===== src/rtl/pipe_addn.sv =====
// Pipelined N-bit adder/subtractor: the carry ripples through one K-bit chunk per
// stage, and the not-yet-added operand chunks travel alongside in skew registers.
module pipe_addn #(
  parameter int N = 16,
  parameter int K = 4
) (
  input  logic         clk,
  input  logic         rst_n,
  input  logic [N-1:0] a,
  input  logic [N-1:0] b,
  input  logic         cin,
  input  logic         sub,
  input  logic         in_valid,
  output logic         in_ready,
  output logic [N-1:0] out,
  output logic         cout,
  output logic         ovf,
  output logic         out_valid,
  input  logic         out_ready
);
  localparam int S = N / K;

  // Handshake: a transfer happens on a rising edge where valid and ready are both
  // high. All stages advance together on en; an empty slot (in_valid=0) still
  // moves down the pipe, and a presented result holds until out_ready.
  logic         en;
  logic [N-1:0] b_eff;

  logic [S-1:0][N-1:0] x_q;  // result bits below the carry front, operand a above it
  logic [S-1:0][N-1:0] y_q;  // effective operand b (inverted when subtracting)
  logic [S-1:0]        c_q;
  logic [S-1:0]        v_q;
  logic [S-1:0]        am_q; // sign of operand a, kept for the overflow flag

  assign en       = ~out_valid | out_ready;
  assign in_ready = en;
  assign b_eff    = sub ? ~b : b;

  for (genvar i = 0; i < S; i++) begin : g_stage
    logic [N-1:0] sx;
    logic [N-1:0] sy;
    logic         sc;
    logic         sv;
    logic         sa;
    logic [K:0]   csum;
    logic [N-1:0] x_d;
    logic [N-1:0] x_r;
    logic [N-1:0] y_r;
    logic         c_r;
    logic         v_r;
    logic         a_r;

    if (i == 0) begin : g_first
      // Subtraction is a + ~b + 1, so the stage-0 carry is forced high.
      assign sx = a;
      assign sy = b_eff;
      assign sc = sub | cin;
      assign sv = in_valid;
      assign sa = a[N-1];
    end else begin : g_next
      assign sx = x_q[i-1];
      assign sy = y_q[i-1];
      assign sc = c_q[i-1];
      assign sv = v_q[i-1];
      assign sa = am_q[i-1];
    end

    assign csum = {1'b0, sx[i*K +: K]} + {1'b0, sy[i*K +: K]} + {{K{1'b0}}, sc};

    always_comb begin
      x_d             = sx;
      x_d[i*K +: K]   = csum[K-1:0];
    end

    always_ff @(posedge clk or negedge rst_n) begin
      if (!rst_n) begin
        x_r <= '0;
        y_r <= '0;
        c_r <= 1'b0;
        v_r <= 1'b0;
        a_r <= 1'b0;
      end else if (en) begin
        x_r <= x_d;
        y_r <= sy;
        c_r <= csum[K];
        v_r <= sv;
        a_r <= sa;
      end
    end

    assign x_q[i]  = x_r;
    assign y_q[i]  = y_r;
    assign c_q[i]  = c_r;
    assign v_q[i]  = v_r;
    assign am_q[i] = a_r;
  end

  assign out       = x_q[S-1];
  assign cout      = c_q[S-1];
  assign out_valid = v_q[S-1];
  assign ovf       = (am_q[S-1] == y_q[S-1][N-1]) & (out[N-1] != am_q[S-1]);

  // Only the sign of the effective b is needed once the last chunk is added.
  logic unused_y;
  assign unused_y = ^y_q[S-1][N-2:0];

endmodule


===== config.mk =====
export PLATFORM = asap7
export DESIGN_NAME = pipe_addn
export DESIGN_NICKNAME = d
export VERILOG_FILES = /design/src/rtl/pipe_addn.sv
export SDC_FILE = /design/constraint.sdc
export NUM_CORES = 1
export LEC_CHECK = 0
export BUFFER_PORTS_ARGS = -buffer_cell BUFx4_ASAP7_75t_R
export CORE_ASPECT_RATIO = 2
export CORE_UTILIZATION = 64
export CORNER = BC
export DETAILED_ROUTE_END_ITERATION = 12
export GPL_TIMING_DRIVEN = 0
export PLACE_DENSITY = 0.9
export SETUP_SLACK_MARGIN = 50.0
export SLEW_MARGIN = 20
export SYNTH_ARGS = -nofsm -noshare
export SYNTH_HDL_FRONTEND = slang
export SYNTH_SLANG_ARGS = --single-unit

===== constraint.sdc =====
# times in ps, capacitances in fF
create_clock -name clk -period 563 [get_ports clk]
set_clock_uncertainty 5 [all_clocks]
set_input_delay 0 -clock clk [delete_from_list [all_inputs] [get_ports clk]]
set_output_delay 0 -clock clk [all_outputs]
set_load 2 [all_outputs]

===== asap7_excerpts/config.mk =====
# Some lines of asap7/config.mk
# A value set with ?= is a default, which the design's own settings replace.
export DONT_USE_CELLS          = *x1p*_ASAP7* *xp*_ASAP7*
export DONT_USE_CELLS          += SDF* ICG*
export IO_PLACER_H             ?= M4
export IO_PLACER_V             ?= M5
export MIN_ROUTING_LAYER       ?= M2
export MIN_CLK_ROUTING_LAYER   ?= M4
export MAX_ROUTING_LAYER       ?= M7

===== asap7_excerpts/tech.lef =====
# Some lines of asap7/lef/asap7_tech_1x_201209.lef
LAYER M2
  TYPE ROUTING ;
  DIRECTION HORIZONTAL ;
  WIDTH 0.018 ;
  PITCH 0.045 0.036 ;
END M2
LAYER M3
  TYPE ROUTING ;
  DIRECTION VERTICAL ;
  PITCH 0.036 ;
  WIDTH 0.018 ;
END M3
LAYER M4
  TYPE ROUTING ;
  DIRECTION HORIZONTAL ;
  PITCH 0.048 ;
  WIDTH 0.024 ;
END M4
LAYER M5
  TYPE ROUTING ;
  DIRECTION VERTICAL ;
  PITCH 0.048 ;
  WIDTH 0.024 ;
END M5
LAYER M6
  TYPE ROUTING ;
  DIRECTION HORIZONTAL ;
  PITCH 0.064 ;
  WIDTH 0.032 ;
END M6
LAYER M7
  TYPE ROUTING ;
  DIRECTION VERTICAL ;
  PITCH 0.064 ;
  WIDTH 0.032 ;
  TYPE ROUTING ;
  DIRECTION VERTICAL ;
END M7
# Some lines of asap7/lef/asap7sc7p5t_28_R_1x_220121a.lef
SITE asap7sc7p5t
  CLASS CORE ;
  SIZE 0.054 BY 0.270 ;
END asap7sc7p5t

===== asap7_excerpts/setRC.tcl =====
# Some lines of asap7/setRC.tcl
# Resistance in kohm and capacitance in fF, per um of wire. Final timing uses extracted values instead.
set_layer_rc -layer M2 -resistance 4.62311E-02 -capacitance 1.84542E-01
set_layer_rc -layer M3 -resistance 3.63251E-02 -capacitance 1.53955E-01
set_layer_rc -layer M4 -resistance 2.03083E-02 -capacitance 1.89434E-01
set_layer_rc -layer M5 -resistance 1.93005E-02 -capacitance 1.71593E-01
set_layer_rc -layer M6 -resistance 1.18619E-02 -capacitance 1.76146E-01
set_layer_rc -layer M7 -resistance 1.25311E-02 -capacitance 1.47030E-01
set_wire_rc -signal -resistance 3.23151E-02 -capacitance 1.73323E-01
set_wire_rc -clock -resistance 5.13971E-02 -capacitance 1.44549E-01

===== asap7_excerpts/cells.lib =====
/* An excerpt, not the whole library; the values are those that the flow read. It holds, for a
   selection of cell families, the type with the most instances after synthesis of the first run. It
   also covers part of the worst setup path after layout of the first run. Delay tables are given
   for some arcs of that path, cut to the rows and columns near its slews and loads. Of an arc's
   conditions, only those that set its delay on the path are kept. Units and nominal conditions, the
   same in each file, are given once. Other cells, attributes and tables are omitted. */
/* asap7/lib/NLDM/asap7sc7p5t_AO_RVT_FF_nldm_211120.lib.gz */
library (asap7sc7p5t_AO_RVT_FF_nldm_211120) {
  delay_model : table_lookup;
  capacitive_load_unit (1,ff);
  leakage_power_unit : "1pW";
  time_unit : "1ps";
  voltage_unit : "1V";
  nom_temperature : 0;
  nom_voltage : 0.77;
  operating_conditions (PVT_0P77V_0C) {
    process : 1;
    temperature : 0;
    voltage : 0.77;
  }
  cell (AOI21x1_ASAP7_75t_R) {
    area : 0.11664;
    leakage_power () {
      value : 80.7926;
    }
    pin (Y) {
      direction : output;
      function : "(!A1 * !B) + (!A2 * !B)";
    }
    pin (A1) {
      direction : input;
      capacitance : 1.23979;
    }
    pin (A2) {
      direction : input;
      capacitance : 1.08977;
    }
    pin (B) {
      direction : input;
      capacitance : 1.24162;
    }
  }
}
/* asap7/lib/NLDM/asap7sc7p5t_INVBUF_RVT_FF_nldm_220122.lib.gz */
library (asap7sc7p5t_INVBUF_RVT_FF_nldm_211120) {
  lu_table_template (delay_template_7x7_x1) {
    variable_1 : input_net_transition;
    variable_2 : total_output_net_capacitance;
  }
  cell (BUFx2_ASAP7_75t_R) {
    area : 0.0729;
    pin (Y) {
      direction : output;
      function : "A";
      timing () {
        related_pin : "A";
        timing_sense : positive_unate;
        timing_type : combinational;
        cell_rise (delay_template_7x7_x1) {
          index_1 ("5, 10, 20, 40");
          index_2 ("11.52, 23.04");
          values ( \
            "27.0069, 42.2618", \
            "28.5441, 43.7948", \
            "31.2509, 46.5124", \
            "35.1222, 50.3904" \
          );
        }
      }
    }
    pin (A) {
      direction : input;
      capacitance : 0.577042;
    }
  }
  cell (BUFx4_ASAP7_75t_R) {
    area : 0.10206;
    pin (Y) {
      direction : output;
      function : "A";
      timing () {
        related_pin : "A";
        timing_sense : positive_unate;
        timing_type : combinational;
        cell_rise (delay_template_7x7_x1) {
          index_1 ("5, 10");
          index_2 ("2.88, 5.76");
          values ( \
            "17.9418, 20.6091", \
            "19.4929, 22.2241" \
          );
        }
      }
    }
    pin (A) {
      direction : input;
      capacitance : 0.581966;
    }
  }
  cell (INVx1_ASAP7_75t_R) {
    area : 0.04374;
    leakage_power () {
      value : 32.6162;
    }
    pin (Y) {
      direction : output;
      function : "!A";
    }
    pin (A) {
      direction : input;
      capacitance : 0.683716;
    }
  }
}
/* asap7/lib/NLDM/asap7sc7p5t_OA_RVT_FF_nldm_211120.lib.gz */
library (asap7sc7p5t_OA_RVT_FF_nldm_211120) {
  lu_table_template (delay_template_7x7_x1) {
    variable_1 : input_net_transition;
    variable_2 : total_output_net_capacitance;
  }
  cell (OA21x2_ASAP7_75t_R) {
    area : 0.10206;
    pin (Y) {
      direction : output;
      function : "(A1 * B) + (A2 * B)";
      timing () {
        related_pin : "B";
        timing_sense : positive_unate;
        timing_type : combinational;
        when : "(A1 * !A2)";
        cell_rise (delay_template_7x7_x1) {
          index_1 ("10, 20");
          index_2 ("1.44, 2.88");
          values ( \
            "17.1387, 19.688", \
            "18.9316, 21.4773" \
          );
        }
      }
    }
    pin (A1) {
      direction : input;
      capacitance : 0.618357;
    }
    pin (A2) {
      direction : input;
      capacitance : 0.64849;
    }
    pin (B) {
      direction : input;
      capacitance : 0.636321;
    }
  }
}
/* asap7/lib/NLDM/asap7sc7p5t_SIMPLE_RVT_FF_nldm_211120.lib.gz */
library (asap7sc7p5t_SIMPLE_RVT_FF_nldm_250407) {
  lu_table_template (delay_template_7x7) {
    variable_1 : input_net_transition;
    variable_2 : total_output_net_capacitance;
  }
  cell (AND2x2_ASAP7_75t_R) {
    area : 0.08748;
    cell_leakage_power : 91.3895;
    leakage_power () {
      value : 91.3895;
    }
    pin (Y) {
      direction : output;
      function : "(A * B)";
    }
    pin (A) {
      direction : input;
      capacitance : 0.565527;
    }
    pin (B) {
      direction : input;
      capacitance : 0.577011;
    }
  }
  cell (MAJx2_ASAP7_75t_R) {
    area : 0.13122;
    pin (Y) {
      direction : output;
      function : "(A * B) + (A * C) + (B * C)";
      timing () {
        related_pin : "C";
        timing_sense : positive_unate;
        timing_type : combinational;
        when : "(!A * B)";
        cell_fall (delay_template_7x7) {
          index_1 ("5, 10");
          index_2 ("1.44, 2.88, 5.76");
          values ( \
            "19.4787, 22.0238, 26.22", \
            "20.8327, 23.3755, 27.5774" \
          );
        }
      }
    }
    pin (A) {
      direction : input;
      capacitance : 0.660089;
    }
    pin (B) {
      direction : input;
      capacitance : 1.2507;
    }
    pin (C) {
      direction : input;
      capacitance : 1.07706;
    }
  }
  cell (NAND2x1_ASAP7_75t_R) {
    area : 0.08748;
    cell_leakage_power : 73.0228;
    leakage_power () {
      value : 73.0228;
    }
    pin (Y) {
      direction : output;
      function : "(!A) + (!B)";
      timing () {
        related_pin : "B";
        timing_sense : negative_unate;
        timing_type : combinational;
        cell_rise (delay_template_7x7) {
          index_1 ("5, 10, 20");
          index_2 ("0.72, 1.44");
          values ( \
            "6.22961, 8.31209", \
            "7.80387, 9.91639", \
            "10.0462, 12.84" \
          );
        }
      }
    }
    pin (A) {
      direction : input;
      capacitance : 1.07898;
    }
    pin (B) {
      direction : input;
      capacitance : 1.08055;
    }
  }
  cell (XNOR2x2_ASAP7_75t_R) {
    area : 0.16038;
    pin (Y) {
      direction : output;
      function : "(A * B) + (!A * !B)";
      timing () {
        related_pin : "A";
        timing_sense : negative_unate;
        timing_type : combinational;
        when : "!B";
        cell_fall (delay_template_7x7) {
          index_1 ("20, 40, 80");
          index_2 ("1.44, 2.88");
          values ( \
            "28.2334, 30.7988", \
            "31.4746, 34.0404", \
            "35.9253, 38.4857" \
          );
        }
      }
    }
    pin (A) {
      direction : input;
      capacitance : 1.08224;
    }
    pin (B) {
      direction : input;
      capacitance : 1.01434;
    }
  }
}
/* asap7/lib/NLDM/asap7sc7p5t_SEQ_RVT_FF_nldm_220123.lib */
library (asap7sc7p5t_SEQ_RVT_FF_nldm_220123) {
  cell (DFFASRHQNx1_ASAP7_75t_R) {
    area : 0.37908;
    leakage_power () {
      value : 190.671;
    }
    pin (QN) {
      direction : output;
      function : "IQN";
    }
    pin (CLK) {
      direction : input;
      capacitance : 0.503152;
    }
    pin (D) {
      direction : input;
      capacitance : 0.623429;
    }
    pin (RESETN) {
      direction : input;
      capacitance : 0.802909;
    }
    pin (SETN) {
      direction : input;
      capacitance : 1.16446;
    }
    ff (IQN,IQNN) {
      clear : "!SETN";
      clocked_on : "CLK";
      next_state : "!D";
      preset : "!RESETN";
    }
  }
}

# The excerpt's cells in the synthesized netlist of the first run

Instances and area:

| cell type        | count | area of all instances (um^2) |
|---|---|---|
| DFFASRHQNx1      | 98    | 37.150 |
| AND2x2           | 43    | 3.762 |
| INVx1            | 42    | 1.837 |
| AOI21x1          | 37    | 4.316 |
| NAND2x1          | 31    | 2.712 |
| OA21x2           | 28    | 2.858 |
| BUFx2            | 15    | 1.094 |
| XNOR2x2          | 10    | 1.604 |
| MAJx2            | 9     | 1.181 |
| other types (17) | 110   | 12.451 |
| total            | 423   | 68.963 |

# Cell delays on the worst setup path of the routed design of the first run

Loads are pin plus wire capacitance. Wire resistance can move a delay away from a plain table lookup.

Path type: in2reg
Input arrival: 0.0 ps

Arc by arc:

| cell type | pins    | edge in and out | input wire delay (ps) | input transition (ps) | load capacitance (fF) | arc delay (ps) |
|---|---|---|---|---|---|---|
| BUFx4     | A->Y    | rise->rise      | 0.0                   | 0.1                   | 2.81                  | 16.3 |
| BUFx6f    | A->Y    | rise->rise      | 0.1                   | 9.6                   | 13.18                 | 16.7 |
| BUFx2     | A->Y    | rise->rise      | 1.7                   | 18.6                  | 11.96                 | 30.0 |
| XNOR2x2   | A->Y    | rise->fall      | 1.8                   | 41.5                  | 2.54                  | 33.5 |
| FAx1      | B->CON  | fall->rise      | 0.2                   | 12.1                  | 7.08                  | 49.6 |
| FAx1      | CI->CON | rise->fall      | 0.5                   | 97.5                  | 3.00                  | 41.7 |
| MAJx2     | B->Y    | fall->fall      | 0.5                   | 54.8                  | 1.42                  | 32.9 |
| MAJx2     | C->Y    | fall->fall      | 0.2                   | 9.6                   | 1.59                  | 20.9 |
| NAND2x1   | B->Y    | fall->rise      | 0.2                   | 9.3                   | 0.95                  | 8.2 |
| OA21x2    | B->Y    | rise->rise      | 0.1                   | 15.5                  | 0.83                  | 17.0 |

Arrival time: 272.4 ps
Data required time: 593.7 ps
Slack: 321.3 ps

==> out/results.txt, run 1 <==
Routed M4 length = 153 µm
RSZ-0062 raised after global routing = false
Total track usage = 0.113
DRC violations left = 0
R2R Path End = g_stage[1].x_r[7]
Vias = 4817
Clock power frac = 0.119
Crit. Startpoint = sub
Fmax = 4140 MHz
Slew margin rel. = 0.338
Post-synthesis xor/xnor area fraction = 0.0611
Area share of fa/ha/maj cells after synthesis = 0.0497
Final instance area = 91.5 µm²
Fillers = 346
Logic pwr share = 0.460
Sw power = 440 µW
Share of layout cells above drive strength 1 = 0.441
Overall power = 1.22 mW
Most frequent cells in the layout = BUFx2, DFFASRHQNx1, TIEHIx1
# Max-Cap Violations = 0
Wirelength per Cell = 1.79 µm
Outcome = finished, final reports clean
Area occupied by multi-input gates = 28.0 µm²
Worst EP required = 594 ps
WL M2 = 406 µm
Syn. warnings = 1
Min Tclk post-route = 242 ps
Setup TNS = 0 ps
I/O pins = 58
Simple-Gate Fraction of Synth Area = 0.141
Mapped Area = 69.0 µm²
Startpoint types = primary input
CTS tree = done
First-pass GRT wire length = 2240 µm
Most common cell after layout, fill and taps aside = BUFx2
Chip width = 9.34 µm
Post-synthesis compound-gate area fraction = 0.155
FF-to-FF path depth = 8
Max-slew violation count = 0
CTS buffer count = 9
Largest net degree at the start of global routing = 63
Vias in the first global route = 4617
Syn_area_per_cell = 0.163 µm²
Clock-pin slew on the worst setup and hold paths = 21 ps
Sequential element share of the synthesized area = 0.539
Largest family of logic cells by synthesized area = compound AO/OA/AOI/OAI gates
Skew-Pair Late Insertion Delay = 50 ps
DR pass1 iterations = 4
Post-Syn Instances = 423
PortBufs = 57
Cell area power density = 13400 nW/µm²
Detailed Route Iter0 Violations = 89
Crit path depth = 10
Sequential share of power = 0.421
Routed wl M3 = 849 µm
Vias/cell = 5.99
Clock Tree Buf Depth = 2
Chip height = 16.7 µm
Post-DP HPWL = 809 µm
Crit-path slowest cell = FAx1
Kind of critical path = in -> reg
Worst path buffer plus inverter count = 3
Hold Vio Cnt, Final = 0
CP Cell Sequence = BUFx4 > BUFx6f > BUFx2 > XNOR2x2 > FAx1 > FAx1 > MAJx2 > MAJx2 > NAND2x1 > OA21x2
CTS Sinks = 98
Overall routed net length = 1440 µm
PostCTS Resize Cnt = 0
Area Growth Syn to Fin = 32.6%
Register bit count reported by yosys = 98
Switching power share of the total = 0.360
Highest Signal Layer = M5
Grt total ovfl = 0
Finished Core Util = 0.860
Worst vdd ir = 3.03 mV
Reg2reg setup slack = 338 ps
Placement Cell Area = 82.2 µm²
Worst r2r src = g_stage[0].c_r
Antenna Cells = 0
Critical Path End = g_stage[0].c_r
Lkg Pwr = 44.7 nW
Final nets = 740
FP Rows = 54
Clk root buf = BUFx4
Routed Antenna Nets = 0
Least-Margin Pin Slew = 212 ps
Synth unique cells = 26
Core area = 106 µm²
Crit-path max cell delay = 50 ps
Crit share post-route = 0.429
Crit-path max FO = 10
Worst EP arrival = 272 ps
Routability cong. = 0.522
Storage cell area = 37.1 µm²
Pint = 783 µW
Final setup viols = 0
Worst Hold Class = in -> reg
CP endpoint kind = register
H-tree Lvls = 3
Critical path's top delay family = adder cells
Starting Density = 0.649
Die footprint = 156 µm²
-- layout make-up --
class,instances,share of cell area
multi-input cells,258,0.307
well taps,108,0.0344
clock buffers,10,0.0108
tie cells,98,0.0469
flip-flops and latches,98,0.406
clock inverters,6,0.00861
repair buffers,160,0.146
plain buffers,22,0.0193
inverters,44,0.0215
-- worst reg2reg max path: stages (launching register included) --
cell	delay [ps]
DFFASRHQNx1	48
INVx1	17
FAx1	16
INVx1	13
FAx1	24
FAx1	25
XNOR2x2	29
XNOR2x2	20
AO21x1	13
-- per-stage QoR --
| stage | instances | hold WS (ps) | setup WS [ps] |
|---|---|---|---|
| 2_1_floorplan | 520 | -21.9 | 324 |
| 3_3_place_gp | 685 | 15.3 | 291 |
| 3_5_place_dp | 685 | 15.5 | 287 |
| 4_1_cts | 801 | 0.135 | 335 |
| 5_1_grt | 804 | -0.155 | 320 |
| 6_report | 804 | 2.32 | 321 |
-- registers in the layout, indices dropped and copies added (netlist names) --
| name | flops |
|---|---|
| g_stage.v_r | 3 |
| out_valid | 1 |
| g_stage.x_r | 48 |
| out | 16 |
| cout | 1 |
| g_stage.a_r | 1 |
| g_stage.y_r | 25 |
| g_stage.c_r | 3 |
-- logic make-up after synthesis --
group | after synthesis
compound gates | 103
buf+inv | 66
xor+xnor | 26
other cells | 1
flops | 98
simple gates | 109
fa+ha+maj | 20
-- metal layers --
| metal | track usage | vias up |
|---|---|---|
| M1 | - | 1735 |
| M2 | 0.228 | 2642 |
| M3 | 0.263 | 406 |
| M4 | 0.0283 | 34 |
| M5 | 0.0269 | 0 |
| M6 | 0 | 0 |
| M7 | 0 | - |
-- repair_timing --
action | 4_1_cts | 5_1_grt
hold buffers | 100 | 3
endpoints found under the hold margin | 131 | 3
setup buffers | 0 | 0
-- Yosys cell counts --
cell,number,area (µm²)
AO21x1,35,3.06
XNOR2x1,3,0.525
BUFx6f,1,0.146
BUFx2,15,1.09
OA31x2,1,0.219
XOR2x2,13,2.08
TIEHIx1,1,0.0437
FAx1,11,2.25
XNOR2x2,10,1.60
INVx2,1,0.0583
MAJx2,9,1.18
INVx1,42,1.84
OAI21x1,1,0.117
NAND2x1,31,2.71
BUFx3,6,0.525
INVx3,1,0.0729
AOI21x1,37,4.32
NOR2x1,30,2.62
OA21x2,28,2.86
AO32x1,1,0.117
AND3x1,2,0.175
OR2x2,1,0.0875
AND2x2,43,3.76
DFFASRHQNx1,98,37.1
AND3x4,1,0.204
NOR2x2,1,0.146
-- worst min-delay path by stage --
stage                     start            endpoint  slack, ps  depth (start not counted)
final                     b[14]  g_stage[0].y_r[14]          2                          5
after global routing      b[14]  g_stage[0].y_r[14]       -0.2                          5
after CTS                 b[13]  g_stage[0].y_r[13]        0.1                          5
after detailed placement  a[10]  g_stage[0].x_r[10]         16                          2
after global placement     a[7]   g_stage[0].x_r[7]         15                          2
after floorplan           rst_n                cout        -22                          0
-- power by group through the flow --
stage / Clock [mW] / Combinational, mW / Sequential [mW]
after floorplan: 0 / 0.430 / 0.512
after global placement: 0 / 0.519 / 0.519
after detailed placement: 0 / 0.526 / 0.522
after CTS: 0.143 / 0.555 / 0.513
after global routing: 0.152 / 0.587 / 0.522
final: 0.146 / 0.563 / 0.515
No activity file was read; power rests on OpenSTA's default activity.
==> inputs of run 2 (changes only) <==
--- a/config.mk
+++ b/config.mk
@@ -7,11 +7,11 @@
 export LEC_CHECK = 0
 export BUFFER_PORTS_ARGS = -buffer_cell BUFx4_ASAP7_75t_R
 export CORE_ASPECT_RATIO = 2
-export CORE_UTILIZATION = 64
+export CORE_UTILIZATION = 53
 export CORNER = BC
 export DETAILED_ROUTE_END_ITERATION = 12
 export GPL_TIMING_DRIVEN = 0
-export PLACE_DENSITY = 0.9
+export PLACE_DENSITY = 0.81
 export SETUP_SLACK_MARGIN = 50.0
 export SLEW_MARGIN = 20
 export SYNTH_ARGS = -nofsm -noshare
==> constraint.sdc (replaced) <==
# times in ps, capacitances in fF
create_clock -name clk -period 200 [get_ports clk]
set_clock_uncertainty 5 [all_clocks]
set_input_delay 0 -clock clk [delete_from_list [all_inputs] [get_ports clk]]
set_output_delay 0 -clock clk [all_outputs]
set_load 2 [all_outputs]
==> run 2 against run 1 <==
  * The run now ends with negative hold slack, negative setup slack unresolved
  * Global-route usage is 0.53 points lower
  * Combinational power grew to 3.9 times the previous value
  * Worst setup slack got worse by 340 ps
==> out/results.txt, run 2 (same netlist as run 1, synthesis figures left out) <==
Outcome = finished with violations
Failing checks = negative hold slack, negative setup slack
Cell area power density = 38900 nW/µm² (+190%)
Wirelength per Cell = 2.30 µm (+29%)
Vias/cell = 6.38 (+6.4%)
I/O pins = 58 (unchanged)
Final nets = 777 (+5.0%)
Overall routed net length = 1950 µm (+36%)
Worst setup margin = -19.3 ps (-341 ps)
Pint = 2.67 mW (+240%)
Crit-path max FO = 2 (-8)
Critical path's top delay family = adder cells
Highest Signal Layer = M5
Lkg Pwr = 62.6 nW (+40%)
Worst path buffer plus inverter count = 2 (-1)
DRC violations left = 0 (unchanged)
Grt total ovfl = 0 (unchanged)
CP Cell Sequence = INVx1 > FAx1 > INVx1 > FAx1 > FAx1 > XNOR2x2 > XNOR2x2 > AO21x1
Sequential share of power = 0.371 (-0.050)
Skew-Pair Late Insertion Delay = 49 ps (about the same)
# Max-Cap Violations = 0 (unchanged)
Vias in the first global route = 4816 (+4.3%)
Antenna Cells = 0 (unchanged)
Fillers = 420 (+21%)
Worst EP required = 230 ps (-364 ps)
Logic pwr share = 0.531 (+0.071)
Final setup viols = 6 (+6)
WL M2 = 529 µm (+30%)
RSZ-0062 raised after global routing = true
Biggest register = g_stage.x_r
Worst vdd ir = 11.5 mV (+280%)
Worst Hold Class = in -> async
Max FFs per register = 48 (unchanged)
Chip height = 18.1 µm (+8.7%)
Min Tclk post-route = 219 ps
Clock power frac = 0.098 (-0.021)
Clock Tree Buf Depth = 2 (unchanged)
FP Rows = 59 (+9.3%)
Crit share post-route = 1.10
Routed M4 length = 188 µm (+23%)
Slew margin rel. = 0.427 (+0.0893)
Inst Count DP = 695 (+1.5%)
CTS tree = done
Starting Density = 0.542 (-0.107)
Hold Vio Cnt, Final = 5 (+5)
Hold_ws = -3.81 ps (-6.13 ps)
Most frequent CP cell = FAx1
Die footprint = 182 µm² (+17%)
Final std cells w/o fill = 849 (+5.6%)
Placement Setup Slack = -48.3 ps (-335 ps)
Sw power = 1.50 mW (+240%)
CTS buffer count = 9 (unchanged)
Switching power share of the total = 0.360 (about the same)
Vias = 5413 (+12%)
CTS Sinks = 98 (unchanged)
Total track usage = 0.107 (-0.00531)
Share of layout cells above drive strength 1 = 0.535 (+0.0938)
Routed Antenna Nets = 0 (unchanged)
Fmax = 4560 MHz
Setup TNS = -105 ps (-105 ps)
Clock-pin slew on the worst setup and hold paths = 21 ps (about the same)
Crit-path slowest cell = DFFASRHQNx1
Largest net degree at the start of global routing = 77 (+22%)
Max-slew violation count = 0 (unchanged)
CP endpoint kind = register
Routability cong. = 0.518 (-0.67%)
Core area = 127 µm² (+20%)
Routed wl M3 = 1170 µm (+38%)
Crit-path max cell delay = 42 ps (-8 ps)
PortBufs = 57 (unchanged)
Area Growth Syn to Fin = 55.6%
Finished Core Util = 0.843 (-0.0177)
Worst EP arrival = 249 ps (-23 ps)
DR pass1 iterations = 3 (-1)
Most frequent cells in the layout = DFFASRHQNx1, TIEHIx1, BUFx2
Least-Margin Pin Slew = 183 ps (-28.6 ps)
Chip width = 10.1 µm (+7.8%)
Detailed Route Iter0 Violations = 45 (-49%)
Kind of critical path = reg -> reg
Post-DP HPWL = 889 µm (+10%)
First-pass GRT wire length = 2430 µm (+8.3%)
Startpoint types = register
H-tree Lvls = 3 (unchanged)
Clk root buf = BUFx4
-- run 2: cell type report --
class,instances,area [µm²],area share
tie cells,98,4.29,0.0400
multi-input cells,258,32.8,0.305
repair buffers,197,20.4,0.190
clock buffers,12,1.34,0.0125
inverters,44,2.08,0.0194
clock inverters,2,0.160,0.00149
flip-flops and latches,98,37.1,0.346
well taps,118,3.44,0.0321
plain buffers,22,5.66,0.0527
-- run 2: per-layer routing --
layer,up-vias,global-route usage
M6,0,0
M1,1808,-
M5,0,0.0314
M2,3059,0.204
M3,491,0.258
M4,55,0.0224
M7,-,0
-- run 2: worst register-to-register path, stage by stage, from the launching register on --
cell and delay (ps):
DFFASRHQNx1 42, INVx1 14, FAx1 16, INVx1 15
FAx1 24, FAx1 24, XNOR2x2 31, XNOR2x2 21
AO21x1 13
-- run 2: final timing paths --
path	depth (start not counted)	slack, ps	startpoint	end
min in group clk	5	3	b[5]	g_stage[0].y_r[5]
hold / removal	4	-4	rst_n	out[7]
max in group asynchronous	5	122	rst_n	g_stage[0].x_r[2]
setup / recovery	8	-19	g_stage[0].c_r	g_stage[1].x_r[7]
hold reg to reg	1	33	g_stage[2].v_r	out_valid
setup reg to reg	8	-19	g_stage[0].c_r	g_stage[1].x_r[7]
-- run 2: timing repair --
| action | 4_1_cts | 5_1_grt |
|---|---|---|
| pin swaps | 48 | 14 |
| resized for setup | 147 | 74 |
| hold buffers | 90 | 2 |
| hold endpoints to repair | 128 | 2 |
| setup endpoints to repair | 100 | 100 |
| setup buffers | 17 | 17 |
| gates cloned | 9 | 5 |
-- run 2: power groups by stage --
| stage | logic (mW) | registers [mW] | clock network (mW) |
|---|---|---|---|
| 6_report | 2.22 | 1.55 | 0.409 |
| 5_1_grt | 2.27 | 1.56 | 0.421 |
| 4_1_cts | 1.93 | 1.48 | 0.397 |
| 3_5_place_dp | 1.50 | 1.47 | 0 |
| 3_3_place_gp | 1.48 | 1.46 | 0 |
| 2_1_floorplan | 1.23 | 1.44 | 0 |
-- run 2: through the flow --
stage / total power [mW] / cell area (µm²)
after global placement: 2.95 / 83.1
final: 4.17 / 107
after detailed placement: 2.98 / 83.1
after global routing: 4.25 / 107
after floorplan: 2.67 / 73.8
after CTS: 3.81 / 101
